### src/rtl/pll_phase_pkg.sv
// Shared types and constants for the PLL dynamic phase-shift sequencer.
package pll_phase_pkg;

  typedef enum logic [2:0] {
    StIdle,
    StPllRst,
    StSetup,
    StAssert,
    StWaitDone,
    StFinish
  } state_e;

  localparam logic [2:0] SEL_ALL = 3'b000;
  localparam logic [2:0] SEL_M   = 3'b001;
  localparam logic [2:0] SEL_C0  = 3'b010;
  localparam logic [2:0] SEL_C1  = 3'b011;
  localparam logic [2:0] SEL_C2  = 3'b100;
  localparam logic [2:0] SEL_C3  = 3'b101;
  localparam logic [2:0] SEL_C4  = 3'b110;

  localparam int unsigned DEF_SCAN_DIV     = 8;
  localparam int unsigned DEF_STEP_HOLD    = 2;
  localparam int unsigned DEF_DONE_TIMEOUT = 100;
  localparam int unsigned DEF_ARESET_CYC   = 16;

endpackage

### src/rtl/pll_scanclk_gen.sv
// scanclk divider: scanclk = clk/(2*SCAN_DIV) while enabled, parked low otherwise.
// rise_tick/fall_tick flag the clk cycle whose edge makes scanclk rise/fall.
module pll_scanclk_gen
  import pll_phase_pkg::*;
#(
  parameter int unsigned SCAN_DIV = DEF_SCAN_DIV
) (
  input  logic clk,
  input  logic rst_n,
  input  logic en,
  output logic scanclk,
  output logic rise_tick,
  output logic fall_tick
);

  localparam int unsigned CntW = $clog2(SCAN_DIV);

  logic [CntW-1:0] cnt_q, cnt_d;
  logic            sclk_q, sclk_d;
  logic            wrap;

  always_comb begin
    wrap   = (cnt_q == CntW'(SCAN_DIV - 1));
    cnt_d  = cnt_q;
    sclk_d = sclk_q;
    if (!en) begin
      cnt_d  = '0;
      sclk_d = 1'b0;
    end else if (wrap) begin
      cnt_d  = '0;
      sclk_d = ~sclk_q;
    end else begin
      cnt_d = cnt_q + 1'b1;
    end
  end

  assign rise_tick = en && wrap && !sclk_q;
  assign fall_tick = en && wrap && sclk_q;
  assign scanclk   = sclk_q;

  always_ff @(posedge clk or negedge rst_n) begin
    if (!rst_n) begin
      cnt_q  <= '0;
      sclk_q <= 1'b0;
    end else begin
      cnt_q  <= cnt_d;
      sclk_q <= sclk_d;
    end
  end

endmodule

### src/rtl/pll_phase_ctrl.sv
// Command sequencer for the PLL dynamic phase-shift port (areset, N phase steps).
// Define PLL_PHASE_TRACK_EN to add the signed phase_pos accumulator for sel==000 steps.
module pll_phase_ctrl
  import pll_phase_pkg::*;
#(
  parameter int unsigned SCAN_DIV     = DEF_SCAN_DIV,
  parameter int unsigned STEP_HOLD    = DEF_STEP_HOLD,
  parameter int unsigned DONE_TIMEOUT = DEF_DONE_TIMEOUT,
  parameter int unsigned ARESET_CYC   = DEF_ARESET_CYC
) (
  input  logic        clk,
  input  logic        rst_n,
  input  logic        req_valid,
  output logic        req_ready,
  input  logic        req_areset,
  input  logic [2:0]  req_sel,
  input  logic        req_dir,
  input  logic [7:0]  req_steps,
  output logic        busy,
  output logic        cmd_done,
  output logic        cmd_err,
  input  logic        phase_done,
  output logic        areset,
  output logic [2:0]  phasecounterselect,
  output logic        phaseupdown,
  output logic        phasestep,
`ifdef PLL_PHASE_TRACK_EN
  output logic signed [15:0] phase_pos,
`endif
  output logic        scanclk
);

  localparam int unsigned HoldW = $clog2(STEP_HOLD + 1);
  localparam int unsigned ToW   = $clog2(DONE_TIMEOUT + 1);
  localparam int unsigned ArW   = $clog2(ARESET_CYC + 1);

  state_e           state_q, state_d;
  logic [7:0]       steps_q, steps_d;
  logic [HoldW-1:0] hold_q, hold_d;
  logic [ToW-1:0]   to_q, to_d;
  logic [ArW-1:0]   ar_q, ar_d;
  logic             seen_low_q, seen_low_d;
  logic             done_meta_q, done_sync_q;
  logic             areset_q, areset_d;
  logic             pstep_q, pstep_d;
  logic [2:0]       sel_q, sel_d;
  logic             dir_q, dir_d;
  logic             busy_q, busy_d;
  logic             done_q, done_d;
  logic             err_q, err_d;
  logic             sclk_en, rise_tick, fall_tick;
`ifdef PLL_PHASE_TRACK_EN
  logic signed [15:0] pos_q, pos_d;
`endif

  assign sclk_en = (state_q == StSetup) || (state_q == StAssert) || (state_q == StWaitDone);

  pll_scanclk_gen #(
    .SCAN_DIV(SCAN_DIV)
  ) u_scanclk_gen (
    .clk      (clk),
    .rst_n    (rst_n),
    .en       (sclk_en),
    .scanclk  (scanclk),
    .rise_tick(rise_tick),
    .fall_tick(fall_tick)
  );

  always_comb begin
    state_d    = state_q;
    steps_d    = steps_q;
    hold_d     = hold_q;
    to_d       = to_q;
    ar_d       = ar_q;
    areset_d   = areset_q;
    pstep_d    = pstep_q;
    sel_d      = sel_q;
    dir_d      = dir_q;
    busy_d     = busy_q;
    done_d     = 1'b0;
    err_d      = err_q;
    // A step only counts after phase_done has been observed low since phasestep rose.
    seen_low_d = seen_low_q | ~done_sync_q;
`ifdef PLL_PHASE_TRACK_EN
    pos_d      = pos_q;
`endif
    unique case (state_q)
      StIdle: begin
        if (req_valid) begin
          busy_d = 1'b1;
          err_d  = 1'b0;
          if (req_areset) begin
            areset_d = 1'b1;
            ar_d     = '0;
            state_d  = StPllRst;
          end else begin
            sel_d   = req_sel;
            dir_d   = req_dir;
            steps_d = req_steps;
            state_d = (req_steps == 8'd0) ? StFinish : StSetup;
          end
        end
      end
      StPllRst: begin
        if (ar_q == ArW'(ARESET_CYC - 1)) begin
          areset_d = 1'b0;
          state_d  = StFinish;
`ifdef PLL_PHASE_TRACK_EN
          pos_d    = '0;
`endif
        end else begin
          ar_d = ar_q + 1'b1;
        end
      end
      StSetup: begin
        if (fall_tick) begin
          pstep_d    = 1'b1;
          hold_d     = '0;
          seen_low_d = 1'b0;
          state_d    = StAssert;
        end
      end
      StAssert: begin
        if (!pstep_q) begin
          if (fall_tick) begin
            pstep_d    = 1'b1;
            hold_d     = '0;
            seen_low_d = 1'b0;
          end
        end else begin
          if (rise_tick && (hold_q != HoldW'(STEP_HOLD))) hold_d = hold_q + 1'b1;
          if (fall_tick && (hold_q == HoldW'(STEP_HOLD))) begin
            pstep_d = 1'b0;
            to_d    = '0;
            state_d = StWaitDone;
          end
        end
      end
      StWaitDone: begin
        if (seen_low_q && done_sync_q) begin
          steps_d = (steps_q != 8'd0) ? steps_q - 8'd1 : 8'd0;
          state_d = (steps_q <= 8'd1) ? StFinish : StAssert;
`ifdef PLL_PHASE_TRACK_EN
          if (sel_q == SEL_ALL) pos_d = dir_q ? pos_q + 16'sd1 : pos_q - 16'sd1;
`endif
        end else if (rise_tick) begin
          if (to_q == ToW'(DONE_TIMEOUT - 1)) begin
            err_d   = 1'b1;
            steps_d = 8'd0;
            state_d = StFinish;
          end else begin
            to_d = to_q + 1'b1;
          end
        end
      end
      StFinish: begin
        done_d  = 1'b1;
        busy_d  = 1'b0;
        state_d = StIdle;
      end
      default: state_d = StIdle;
    endcase
  end

  always_ff @(posedge clk or negedge rst_n) begin
    if (!rst_n) begin
      state_q     <= StIdle;
      steps_q     <= '0;
      hold_q      <= '0;
      to_q        <= '0;
      ar_q        <= '0;
      seen_low_q  <= 1'b0;
      done_meta_q <= 1'b0;
      done_sync_q <= 1'b0;
      areset_q    <= 1'b0;
      pstep_q     <= 1'b0;
      sel_q       <= 3'b000;
      dir_q       <= 1'b1;
      busy_q      <= 1'b0;
      done_q      <= 1'b0;
      err_q       <= 1'b0;
`ifdef PLL_PHASE_TRACK_EN
      pos_q       <= '0;
`endif
    end else begin
      state_q     <= state_d;
      steps_q     <= steps_d;
      hold_q      <= hold_d;
      to_q        <= to_d;
      ar_q        <= ar_d;
      seen_low_q  <= seen_low_d;
      done_meta_q <= phase_done;
      done_sync_q <= done_meta_q;
      areset_q    <= areset_d;
      pstep_q     <= pstep_d;
      sel_q       <= sel_d;
      dir_q       <= dir_d;
      busy_q      <= busy_d;
      done_q      <= done_d;
      err_q       <= err_d;
`ifdef PLL_PHASE_TRACK_EN
      pos_q       <= pos_d;
`endif
    end
  end

  assign req_ready          = (state_q == StIdle);
  assign busy               = busy_q;
  assign cmd_done           = done_q;
  assign cmd_err            = err_q;
  assign areset             = areset_q;
  assign phasecounterselect = sel_q;
  assign phaseupdown        = dir_q;
  assign phasestep          = pstep_q;
`ifdef PLL_PHASE_TRACK_EN
  assign phase_pos          = pos_q;
`endif

endmodule

### config.mk
export PLATFORM = asap7
export DESIGN_NAME = pll_phase_ctrl
export DESIGN_NICKNAME = d
export VERILOG_FILES = /design/src/rtl/pll_phase_pkg.sv /design/src/rtl/pll_scanclk_gen.sv /design/src/rtl/pll_phase_ctrl.sv
export SDC_FILE = /design/constraint.sdc
export NUM_CORES = 1
export LEC_CHECK = 0
export ABC_AREA = 1
export ABC_CLOCK_PERIOD_IN_PS = 350
export BUFFER_PORTS_ARGS = -buffer_cell BUFx3_ASAP7_75t_R
export CAP_MARGIN = 20
export CORE_UTILIZATION = 30
export CORNER = BC
export DETAILED_ROUTE_END_ITERATION = 10
export HOLD_SLACK_MARGIN = 2.0
export PLACE_DENSITY = 0.53
export SYNTH_ARGS = -nofsm -noshare
export SYNTH_HDL_FRONTEND = slang
export SYNTH_HIERARCHICAL = 1
export SYNTH_MINIMUM_KEEP_SIZE = 0
export SYNTH_SLANG_ARGS = --single-unit
### constraint.sdc
# times in ps, capacitances in fF
create_clock -name clk -period 350 [get_ports clk]
set_input_delay 17.5 -clock clk [delete_from_list [all_inputs] [get_ports clk]]
set_output_delay 17.5 -clock clk [all_outputs]
set_load 2 [all_outputs]
==> impl_metrics.csv, run 1 <==
group,metric,value,unit
cts,numCtsBuffers,5,
power,intPower,183.2,uW
global_routing,grt_remaining_overflow,0,
layout,final.fill_count,708,
route,drt-total-wl,778,um
synthesis,ys.flop_type,"DFFASRHQNx1",
synthesis,synth_cells,317,
route,ant_nets,0,
min_path,hold_class,"in -> async",
route,wl_m4,48,um
synthesis,ys_seq_area_share,36.22,%
floorplan,start_util,31.11,%
setup_path,crit_type,"reg -> reg",
global_routing,grt_pass1_vias,2756,
floorplan,ios,28,
synthesis,synthesis.area,42.91,sq um
sta,setup_viol,0,
route,firstDrtPassIters,3,
cts,clock_sinks,41,
global_routing,grt_first_pass_wirelength,1293,um
floorplan,fp.dieH,13.96,um
cts,htree_levels,2,
cts,clk_latency,43,ps
layout,layout.cells.non_filler,496,
placement,numPortBuffers,27,
power,vdd_drop_max,1.751,mV
sta,fin_crit,297.5,ps
power,p_sw,109.6,uW
route,drc,0,
synthesis,yosysTopAreaCell,"DFFASRHQNx1",
layout,final_area,51.34,sq um
floorplan,die_w,13.96,um
global_routing,grt_usage,5.195,%
sta,fin_crit_sh,84.99,%
synthesis,synthArstFlopShare,100.0,%
cts,cts_tree,"done",
route,top_layer_used,"M5",
layout,area_growth,19.64,%
route,vias,2883,
sta,tns,0,ps
power,p_clk_share,34.4,%
setup_path,arrival,328,ps
cts,ctsResizeCount,0,
route,drt-initial-drc-count,43,
flow_run,max_cap_violations,0,
setup_path,startpoint_type,"flop",
cts,cts_setup_buffers,0,
global_routing,grt_max_degree,33,
placement,routabilityCongestion,0.5698,
synthesis,ys_ff_latch,41,
synthesis,yosys-top-cells-count,"OAI21x1 (53), INVx1 (48), DFFASRHQNx1 (41), NAND2x1 (39), NOR2x1 (25)",
placement,dp_cells,463,
sta,rsz0062_at_grt,"false",
synthesis,synth_warnings,33,
setup_path,crit_fanout,8,
sta,max_freq,3362,MHz
setup_path,cp.required,380,ps
power,netSwitchingFraction,37.44,%
cts,cts.clk_slew.worst_paths,19,ps
floorplan,num_rows,43,
placement,dpl_cell_area,48.76,sq um
power,power.leakage,0.02759,uW
power,power_frac_comb,25.3,%
power,pwr_density_cell,5705,nW/um^2
floorplan,die_area,194.9,sq um
sta,hold_viol,0,
cts,clock_tree.buffer_depth,2,
layout,antenna_cells,0,
setup_path,end_kind,"flop",
cts,cts_root_buf,"BUFx4",
layout,fin_nets,427,
layout,drive_gt1_share,26.59,%
route,wl_per_cell,1.569,um
synthesis,syn_avg_cell_area,0.1354,sq um
sta,worst_pin_slew,108.6,ps
sta,finalClockSkew,2.778,ps
floorplan,core_area,137.9,sq um
route,route.m3.wl,374,um
synthesis,yosysMostFrequentCell,"OAI21x1",
route,route.layer.m2.wl,335,um
synthesis,ys_top_cells_by_area,"DFFASRHQNx1 (36%), OAI21x1 (14%), NAND2x1 (8.0%)",
status,run_status,"completed",
placement,place_hpwl,582,um
sta,slew_headroom,66.07,%
route,viasPerCell,5.813,
power,pwr-share-seq,40.3,%
synthesis,yosysUniqueCellTypes,34,
sta,slew_violations,0,
synthesis,synthDominantCellAreaShare,36.22,%
==> final timing paths <==
kind	start	to	slack, ps	depth (start not counted)
max in group asynchronous	rst_n	ar_q[2]	279	5
min in group clk	req_dir	phaseupdown	6	4
hold reg to reg	done_meta_q	done_sync_q	32	1
hold / removal	rst_n	phaseupdown	6	4
setup reg to reg	state_q[0]	to_q[6]	53	13
setup / recovery	state_q[0]	to_q[6]	53	13
==> repair_timing <==
item                                    CTS  global route
hold buffers                             26             0
endpoints found under the hold margin    54             0
endpoints found under the setup margin    0             0
==> worst max-delay path, cell delays in order (launching register included) <==
cell and delay [ps]:
DFFASRHQNx1 67, NAND2x2 20, NOR2x2 10, INVx1 10
NAND2x1 19, AND2x2 18, NAND2x1 9, INVx1 8
INVx1 18, NAND2x1 21, AND2x4 18, NAND2x2 15
OR2x2 33, OAI21x1 13
==> flip-flops by register name, indices dropped and copies added, names as in the netlist, 2 cells and up <==
name and cells:
ar_q 5, hold_q 2, phasecounterselect 3, state_q 3
steps_q 8, to_q 7, u_scanclk_gen/cnt_q 3
==> power groups by stage <==
stage	Sequential [uW]	Clock (uW)	Combinational [uW]
after floorplan	120	0	55.2
after global placement	121	0	68.0
after detailed placement	122	0	68.2
after CTS	118	105	74.7
after global routing	118	110	78.0
final	118	101	74.1
==> cells by family after synthesis <==
family                   after synthesis  share of synthesized area (%)
AND/OR/NAND/NOR                      115                          28.34
AO/OA/AOI/OAI                         86                          23.24
buffers and inverters                 62                          7.951
flip-flops                            41                          36.22
XOR/XNOR                              10                          3.738
other                                  2                         0.2039
adder cells (fa/ha/maj)                1                         0.3058
==> through the flow <==
step                hold WS [ps]  util [%]  worst slack (ps)  power [uW]
finish                     6.018     37.22             52.52       292.9
global route               3.880     37.22             40.17       305.8
CTS                        3.734     37.22             50.61       297.9
detailed placement         17.74     35.35             54.36       189.7
global placement           17.70     35.35             57.41       189.5
floorplan                 -8.292         -             25.69       175.2
==> layout make-up <==
class                   count  area [sq um]  share of cell area, %
clock buffers               6        0.5832                  1.136
clock inverters             1        0.1021                 0.1988
inverters                  54         2.508                  4.885
multi-input cells         212         23.87                  46.49
flip-flops and latches     41         15.54                  30.28
well taps                  86         2.508                  4.885
tie cells                  41         1.793                  3.493
repair buffers             55         4.432                  8.634
==> layout by cell type (no fill, tap or decap), types with 3 or more instances in the layout <==
cell and n:
BUFx2 27, AO21x1 11, BUFx4 5, AOI21x1 7
NOR2x1 25, XOR2x2 8, NOR2x2 4, TIEHIx1 41
NAND2x1 39, DFFASRHQNx1 41, AND2x2 11, INVx2 3
AND3x1 9, OA21x2 4, NAND3x1 8, INVx1 48
BUFx3 29, AOI22x1 7, NAND2x2 6, OAI21x1 53
NOR3x1 6
==> routing by layer <==
layer / vias to the layer above / track usage [%]
M1: 1156 / -
M2: 1622 / 12.06
M3: 93 / 9.981
M4: 12 / 1.593
M5: 0 / 1.768
M6: 0 / 0
M7: - / 0
(Power assumes the default switching activity.)
==> run 2: changes to the inputs <==
--- a/config.mk
+++ b/config.mk
@@ -6,7 +6,7 @@
 export NUM_CORES = 1
 export LEC_CHECK = 0
 export ABC_AREA = 1
-export ABC_CLOCK_PERIOD_IN_PS = 350
+export ABC_CLOCK_PERIOD_IN_PS = 278
 export BUFFER_PORTS_ARGS = -buffer_cell BUFx3_ASAP7_75t_R
 export CAP_MARGIN = 20
 export CORE_UTILIZATION = 30
==> constraint.sdc (replaced) <==
# times in ps, capacitances in fF
create_clock -name clk -period 278 [get_ports clk]
set_input_delay 13.9 -clock clk [delete_from_list [all_inputs] [get_ports clk]]
set_output_delay 13.9 -clock clk [all_outputs]
set_load 2 [all_outputs]
==> run 2 against run 1 <==
First-iteration DRC count decreased by 53%. Largest power group unchanged. Critical path type unchanged. Power increased by 28%. Die area unchanged. Maximum frequency increased by 15%. Non-clock buffer count increased by 10. Critical endpoint is now to_q[1]. Final cell count increased by 2.0%. Worst hold slack got worse by 2.4 ps.
==> impl_metrics.csv, run 2 (same netlist as run 1, synthesis figures left out) <==
group,metric,value,unit
status,run_status,"completed",
layout,layout_commonest_cell,"OAI21x1",
floorplan,core_area,137.9,sq um
route,vias,2936,
layout,area_growth,21.95,%
global_routing,grt_remaining_overflow,0,
setup_path,crit_type,"reg -> reg",
route,drt-total-wl,790,um
sta,setup_viol,0,
layout,fin_nets,437,
floorplan,ios,28,
cts,cts_setup_buffers,0,
setup_path,crit_fanout,8,
layout,drive_gt1_share,29.52,%
global_routing,grt_pass1_vias,2768,
placement,place_hpwl,586.9,um
min_path,hold_class,"in -> reg",
layout,layout_common_cells,"OAI21x1 (53), INVx1 (45), DFFASRHQNx1 (41), TIEHIx1 (41), NAND2x1 (37)",
cts,cts_root_buf,"BUFx4",
route,firstDrtPassIters,3,
sta,slew_headroom,56.81,%
route,drc,0,
cts,clock_tree.buffer_depth,2,
sta,finalClockSkew,2.875,ps
cts,htree_levels,2,
sta,max_freq,3862,MHz
route,wl_per_cell,1.561,um
floorplan,fp.dieH,13.96,um
route,drt-initial-drc-count,20,
power,vdd_drop_max,2.278,mV
sta,hold_slack,3.621,ps
sta,fin_crit,258.9,ps
setup_path,end_kind,"flop",
cts,clk_latency,43,ps
floorplan,start_util,31.11,%
sta,slew_violations,0,
floorplan,die_w,13.96,um
sta,fin_crit_sh,93.14,%
setup_path,cp.required,317,ps
global_routing,grt_max_degree,41,
global_routing,grt_first_pass_wirelength,1294,um
route,route.layer.m2.wl,330,um
layout,largest_register_ffs,8,
placement,routabilityCongestion,0.5496,
layout,seqCellArea,15.54,sq um
layout,antenna_cells,0,
route,viasPerCell,5.802,
layout,multiInputGateArea,23.98,sq um
setup_path,arrival,297,ps
cts,ctsHoldBuffers,29,
cts,ctsResizeCount,0,
cts,cts.clk_slew.worst_paths,18,ps
route,route.m3.wl,389,um
floorplan,die_area,194.9,sq um
power,power.leakage,0.02852,uW
global_routing,grt_usage,5.170,%
setup_path,startpoint_type,"flop",
route,ant_nets,0,
cts,numCtsBuffers,5,
power,pwr_density_cell,7149,nW/um^2
placement,numPortBuffers,27,
sta,hold_viol,0,
sta,worst_pin_slew,138.2,ps
cts,clock_sinks,41,
layout,top_regs,"steps_q: 8 flops, to_q: 7 flops, ar_q: 5 flops",
sta,tns,0,ps
cts,cts_tree,"done",
layout,final.fill_count,694,
route,wl_m4,51,um
sta,rsz0062_at_grt,"false",
floorplan,num_rows,43,
flow_run,max_cap_violations,0,
layout,largest-register,"steps_q",
-- run 2: changes by cell type in the layout (fill, tap and decap cells not counted) --
cell | previous run | this run
INVx2 | 3 | 5
NAND2x1 | 39 | 37
INVx1 | 48 | 45
INVx3 | 2 | 3
NAND2x2 | 6 | 8
BUFx3 | 29 | 35
BUFx2 | 27 | 31
-- run 2: final timing paths --
kind	slack [ps]	from	endpoint	depth (start not counted)
setup / recovery	19	state_q[1]	to_q[1]	13
hold / removal	4	req_sel[2]	phasecounterselect[2]	4
setup reg to reg	19	state_q[1]	to_q[1]	13
hold reg to reg	32	done_meta_q	done_sync_q	1
max in group asynchronous	211	rst_n	hold_q[1]	5
min in group asynchronous	5	rst_n	phaseupdown	5
-- run 2: per-stage QoR --
stage,power [uW],instance area [sq um],util [%],setup WS (ps),cells
6_report,374.1,52.33,37.94,19.08,506
5_1_grt,391.5,52.33,37.94,10.58,506
4_1_cts,378.7,52.25,37.89,19.48,505
3_5_place_dp,242.8,49.46,35.86,23.11,469
3_3_place_gp,242.7,49.46,35.86,25.17,469
2_1_floorplan,222.8,44.88,-,-20.57,356
-- run 2: power by group --
group | switching, uW | internal, uW
Clock | 75.5 | 50.9
Combinational | 62.4 | 37.7
Sequential | 1.44 | 146
Total | 139 | 235
-- run 2: cell type report --
| type | instances | area share, % |
|---|---|---|
| clock buffers | 6 | 1.115 |
| clock inverters | 1 | 0.1950 |
| inverters | 54 | 4.904 |
| multi-input cells | 212 | 45.83 |
| flip-flops and latches | 41 | 29.70 |
| well taps | 86 | 4.792 |
| tie cells | 41 | 3.427 |
| repair buffers | 65 | 10.03 |
-- run 2: worst max-delay path: stages (launching register included) --
cell	delay [ps]
DFFASRHQNx1	54
NAND2x2	20
NOR2x2	14
INVx3	9
NAND2x2	9
AND2x2	19
NAND2x1	12
INVx1	10
INVx2	15
NAND2x2	10
AND2x4	18
NAND2x2	17
OR2x2	33
OAI21x1	10
-- run 2: per-layer routing --
layer	vias to the layer above	part of all wire [%]	GRT usage, %
M3	98	49	10.31
M4	13	6.5	1.552
M5	0	2.5	1.704
M6	0	0	0
M1	1177	-	-
M7	-	0	0
M2	1648	42	11.64
==> run 3: changes to the inputs <==
--- a/config.mk
+++ b/config.mk
@@ -9,11 +9,13 @@
 export ABC_CLOCK_PERIOD_IN_PS = 278
 export BUFFER_PORTS_ARGS = -buffer_cell BUFx3_ASAP7_75t_R
 export CAP_MARGIN = 20
+export CORE_MARGIN = 1
 export CORE_UTILIZATION = 30
 export CORNER = BC
 export DETAILED_ROUTE_END_ITERATION = 10
 export HOLD_SLACK_MARGIN = 2.0
 export PLACE_DENSITY = 0.53
+export RECOVER_POWER = 100
 export SYNTH_ARGS = -nofsm -noshare
 export SYNTH_HDL_FRONTEND = slang
 export SYNTH_HIERARCHICAL = 1
==> run 3 against run 2 <==
Sequential power barely moved. Final cell count did not move. Flip-flop and latch count did not move. Critical path type unchanged. Largest cell class unchanged.
==> impl_metrics.csv, run 3 (same netlist as run 1, synthesis figures left out) <==
group,metric,value,unit
route,firstDrtPassIters,3,
setup_path,arrival,294,ps
flow_run,max_cap_violations,0,
layout,largest_register_ffs,8,
layout,drive_gt1_share,28.33,%
placement,place_hpwl,586.9,um
sta,slew_headroom,56.99,%
sta,fin_crit,264.2,ps
setup_path,max_stage_delay,53,ps
layout,layout_commonest_cell,"OAI21x1",
setup_path,rr_startpoint,"state_q[1]",
sta,worst_pin_slew,137.6,ps
layout,antenna_cells,0,
route,drt-initial-drc-count,19,
setup_path,crit_family,"simple AND/OR/NAND/NOR gates",
route,vias,2937,
floorplan,die_w,13.96,um
route,ant_nets,0,
setup_path,startpoint_type,"flop",
cts,htree_levels,2,
global_routing,grt_first_pass_wirelength,1294,um
floorplan,fp.dieH,13.96,um
min_path,holdPathStages,4,
status,run_status,"completed",
min_path,hold_class,"in -> reg",
floorplan,core_area,137.9,sq um
cts,clock_tree.buffer_depth,2,
cts,cts_tree,"done",
placement,routabilityCongestion,0.5496,
setup_path,reg2reg_depth,13,
power,power,371.6,uW
setup_path,critPathLaunch,"state_q[1]",
setup_path,crit_cells,13,
layout,top_regs,"steps_q: 8 flops, to_q: 7 flops, ar_q: 5 flops",
route,wl_per_cell,1.563,um
sta,finalClockSkew,2.505,ps
setup_path,worst_r2r_endpoint,"to_q[6]",
setup_path,critical_path.endpoint,"to_q[6]",
sta,slew_violations,0,
sta,setup_viol,0,
setup_path,regToRegSetupSlack,14,ps
global_routing,grt_max_degree,41,
global_routing,grt_usage,5.170,%
power,pwr_density_cell,7157,nW/um^2
cts,clk_latency,43,ps
setup_path,slowest_stage,"DFFASRHQNx1",
sta,rsz0062_at_grt,"false",
power,power.leakage,0.02775,uW
setup_path,cp.buffers_inverters,3,
floorplan,start_util,31.11,%
layout,largest-register,"steps_q",
layout,fin_util,37.64,%
cts,numCtsBuffers,5,
floorplan,num_rows,43,
layout,layout_common_cells,"OAI21x1 (53), INVx1 (48), BUFx2 (45)",
global_routing,grt_remaining_overflow,0,
power,vdd_drop_max,2.281,mV
cts,cts_root_buf,"BUFx4",
cts,ctsResizeCount,0,
layout,fin_nets,437,
layout,final_area,51.92,sq um
route,drc,0,
sta,max_freq,3786,MHz
setup_path,path_cells,"NAND2x2, NOR2x2, INVx3, NAND2x1, AND2x2, NAND2x1, INVx1, INVx2, NAND2x2, AND2x4, NAND2x2, OR2x2, OAI21x1",
cts,cts.clk_slew.worst_paths,18,ps
sta,fin_crit_sh,95.02,%
setup_path,end_kind,"flop",
global_routing,grt_pass1_vias,2768,
floorplan,die_area,194.9,sq um
setup_path,crit_fanout,8,
placement,numPortBuffers,27,
setup_path,crit_type,"reg -> reg",
cts,clock_sinks,41,
floorplan,ios,28,
setup_path,cp.required,308,ps
sta,hold_viol,0,
cts,cts_setup_buffers,0,
route,drt-total-wl,791,um
setup_path,cp_common_cell,"NAND2x2",
route,viasPerCell,5.804,
layout,area_growth,21.00,%
placement,dpl_cell_area,49.46,sq um
-- run 3: repair_timing --
item | CTS | global route
endpoints found under the setup margin | 0 | 0
hold buffers | 29 | 1
hold endpoints to repair | 55 | 1
-- run 3: worst min-delay path, cell delays in order --
cell	delay, ps
BUFx2	11
BUFx3	11
AND3x1	11
AO21x1	13
-- run 3: power breakdown --
group,leakage [uW],internal (uW),switching [uW]
Sequential,0.00448,146,1.43
Combinational,0.0228,36.5,61.4
Clock,0.000506,50.8,75.2
-- run 3: through the flow --
step,hold WS (ps),cells,setup WS (ps),TNS [ps]
global placement,14.16,469,25.17,0
floorplan,-11.89,356,-20.57,-213.4
detailed placement,14.18,469,23.11,0
CTS,2.103,505,19.48,0
finish,3.573,506,13.84,0
global route,2.108,506,5.490,0
-- run 3: metal layers --
layer	wire length (um)	vias to the layer above	track usage (%)
M6	0	0	0
M7	0	-	0
M4	52	13	1.552
M1	-	1177	-
M3	389	98	10.31
M2	330	1649	11.64
M5	20	0	1.704
-- run 3: worst min path at each step --
| stage | from | endpoint | slack [ps] |
|---|---|---|---|
| after floorplan | rst_n | phaseupdown | -12 |
| final | req_sel[2] | phasecounterselect[2] | 4 |
| after detailed placement | phase_done | done_meta_q | 14 |
| after global routing | req_sel[1] | phasecounterselect[1] | 2 |
| after global placement | phase_done | done_meta_q | 14 |
| after CTS | req_sel[0] | phasecounterselect[0] | 2 |
-- run 3: layout make-up --
type	instances	area [sq um]
tap	86	2.508
timing repair buffer	65	5.045
tie	41	1.793
sequential	41	15.54
clock buffer	6	0.5832
multi-input combinational	212	23.87
clock inverter	1	0.1021
inverter	54	2.479
fill	697	86.01
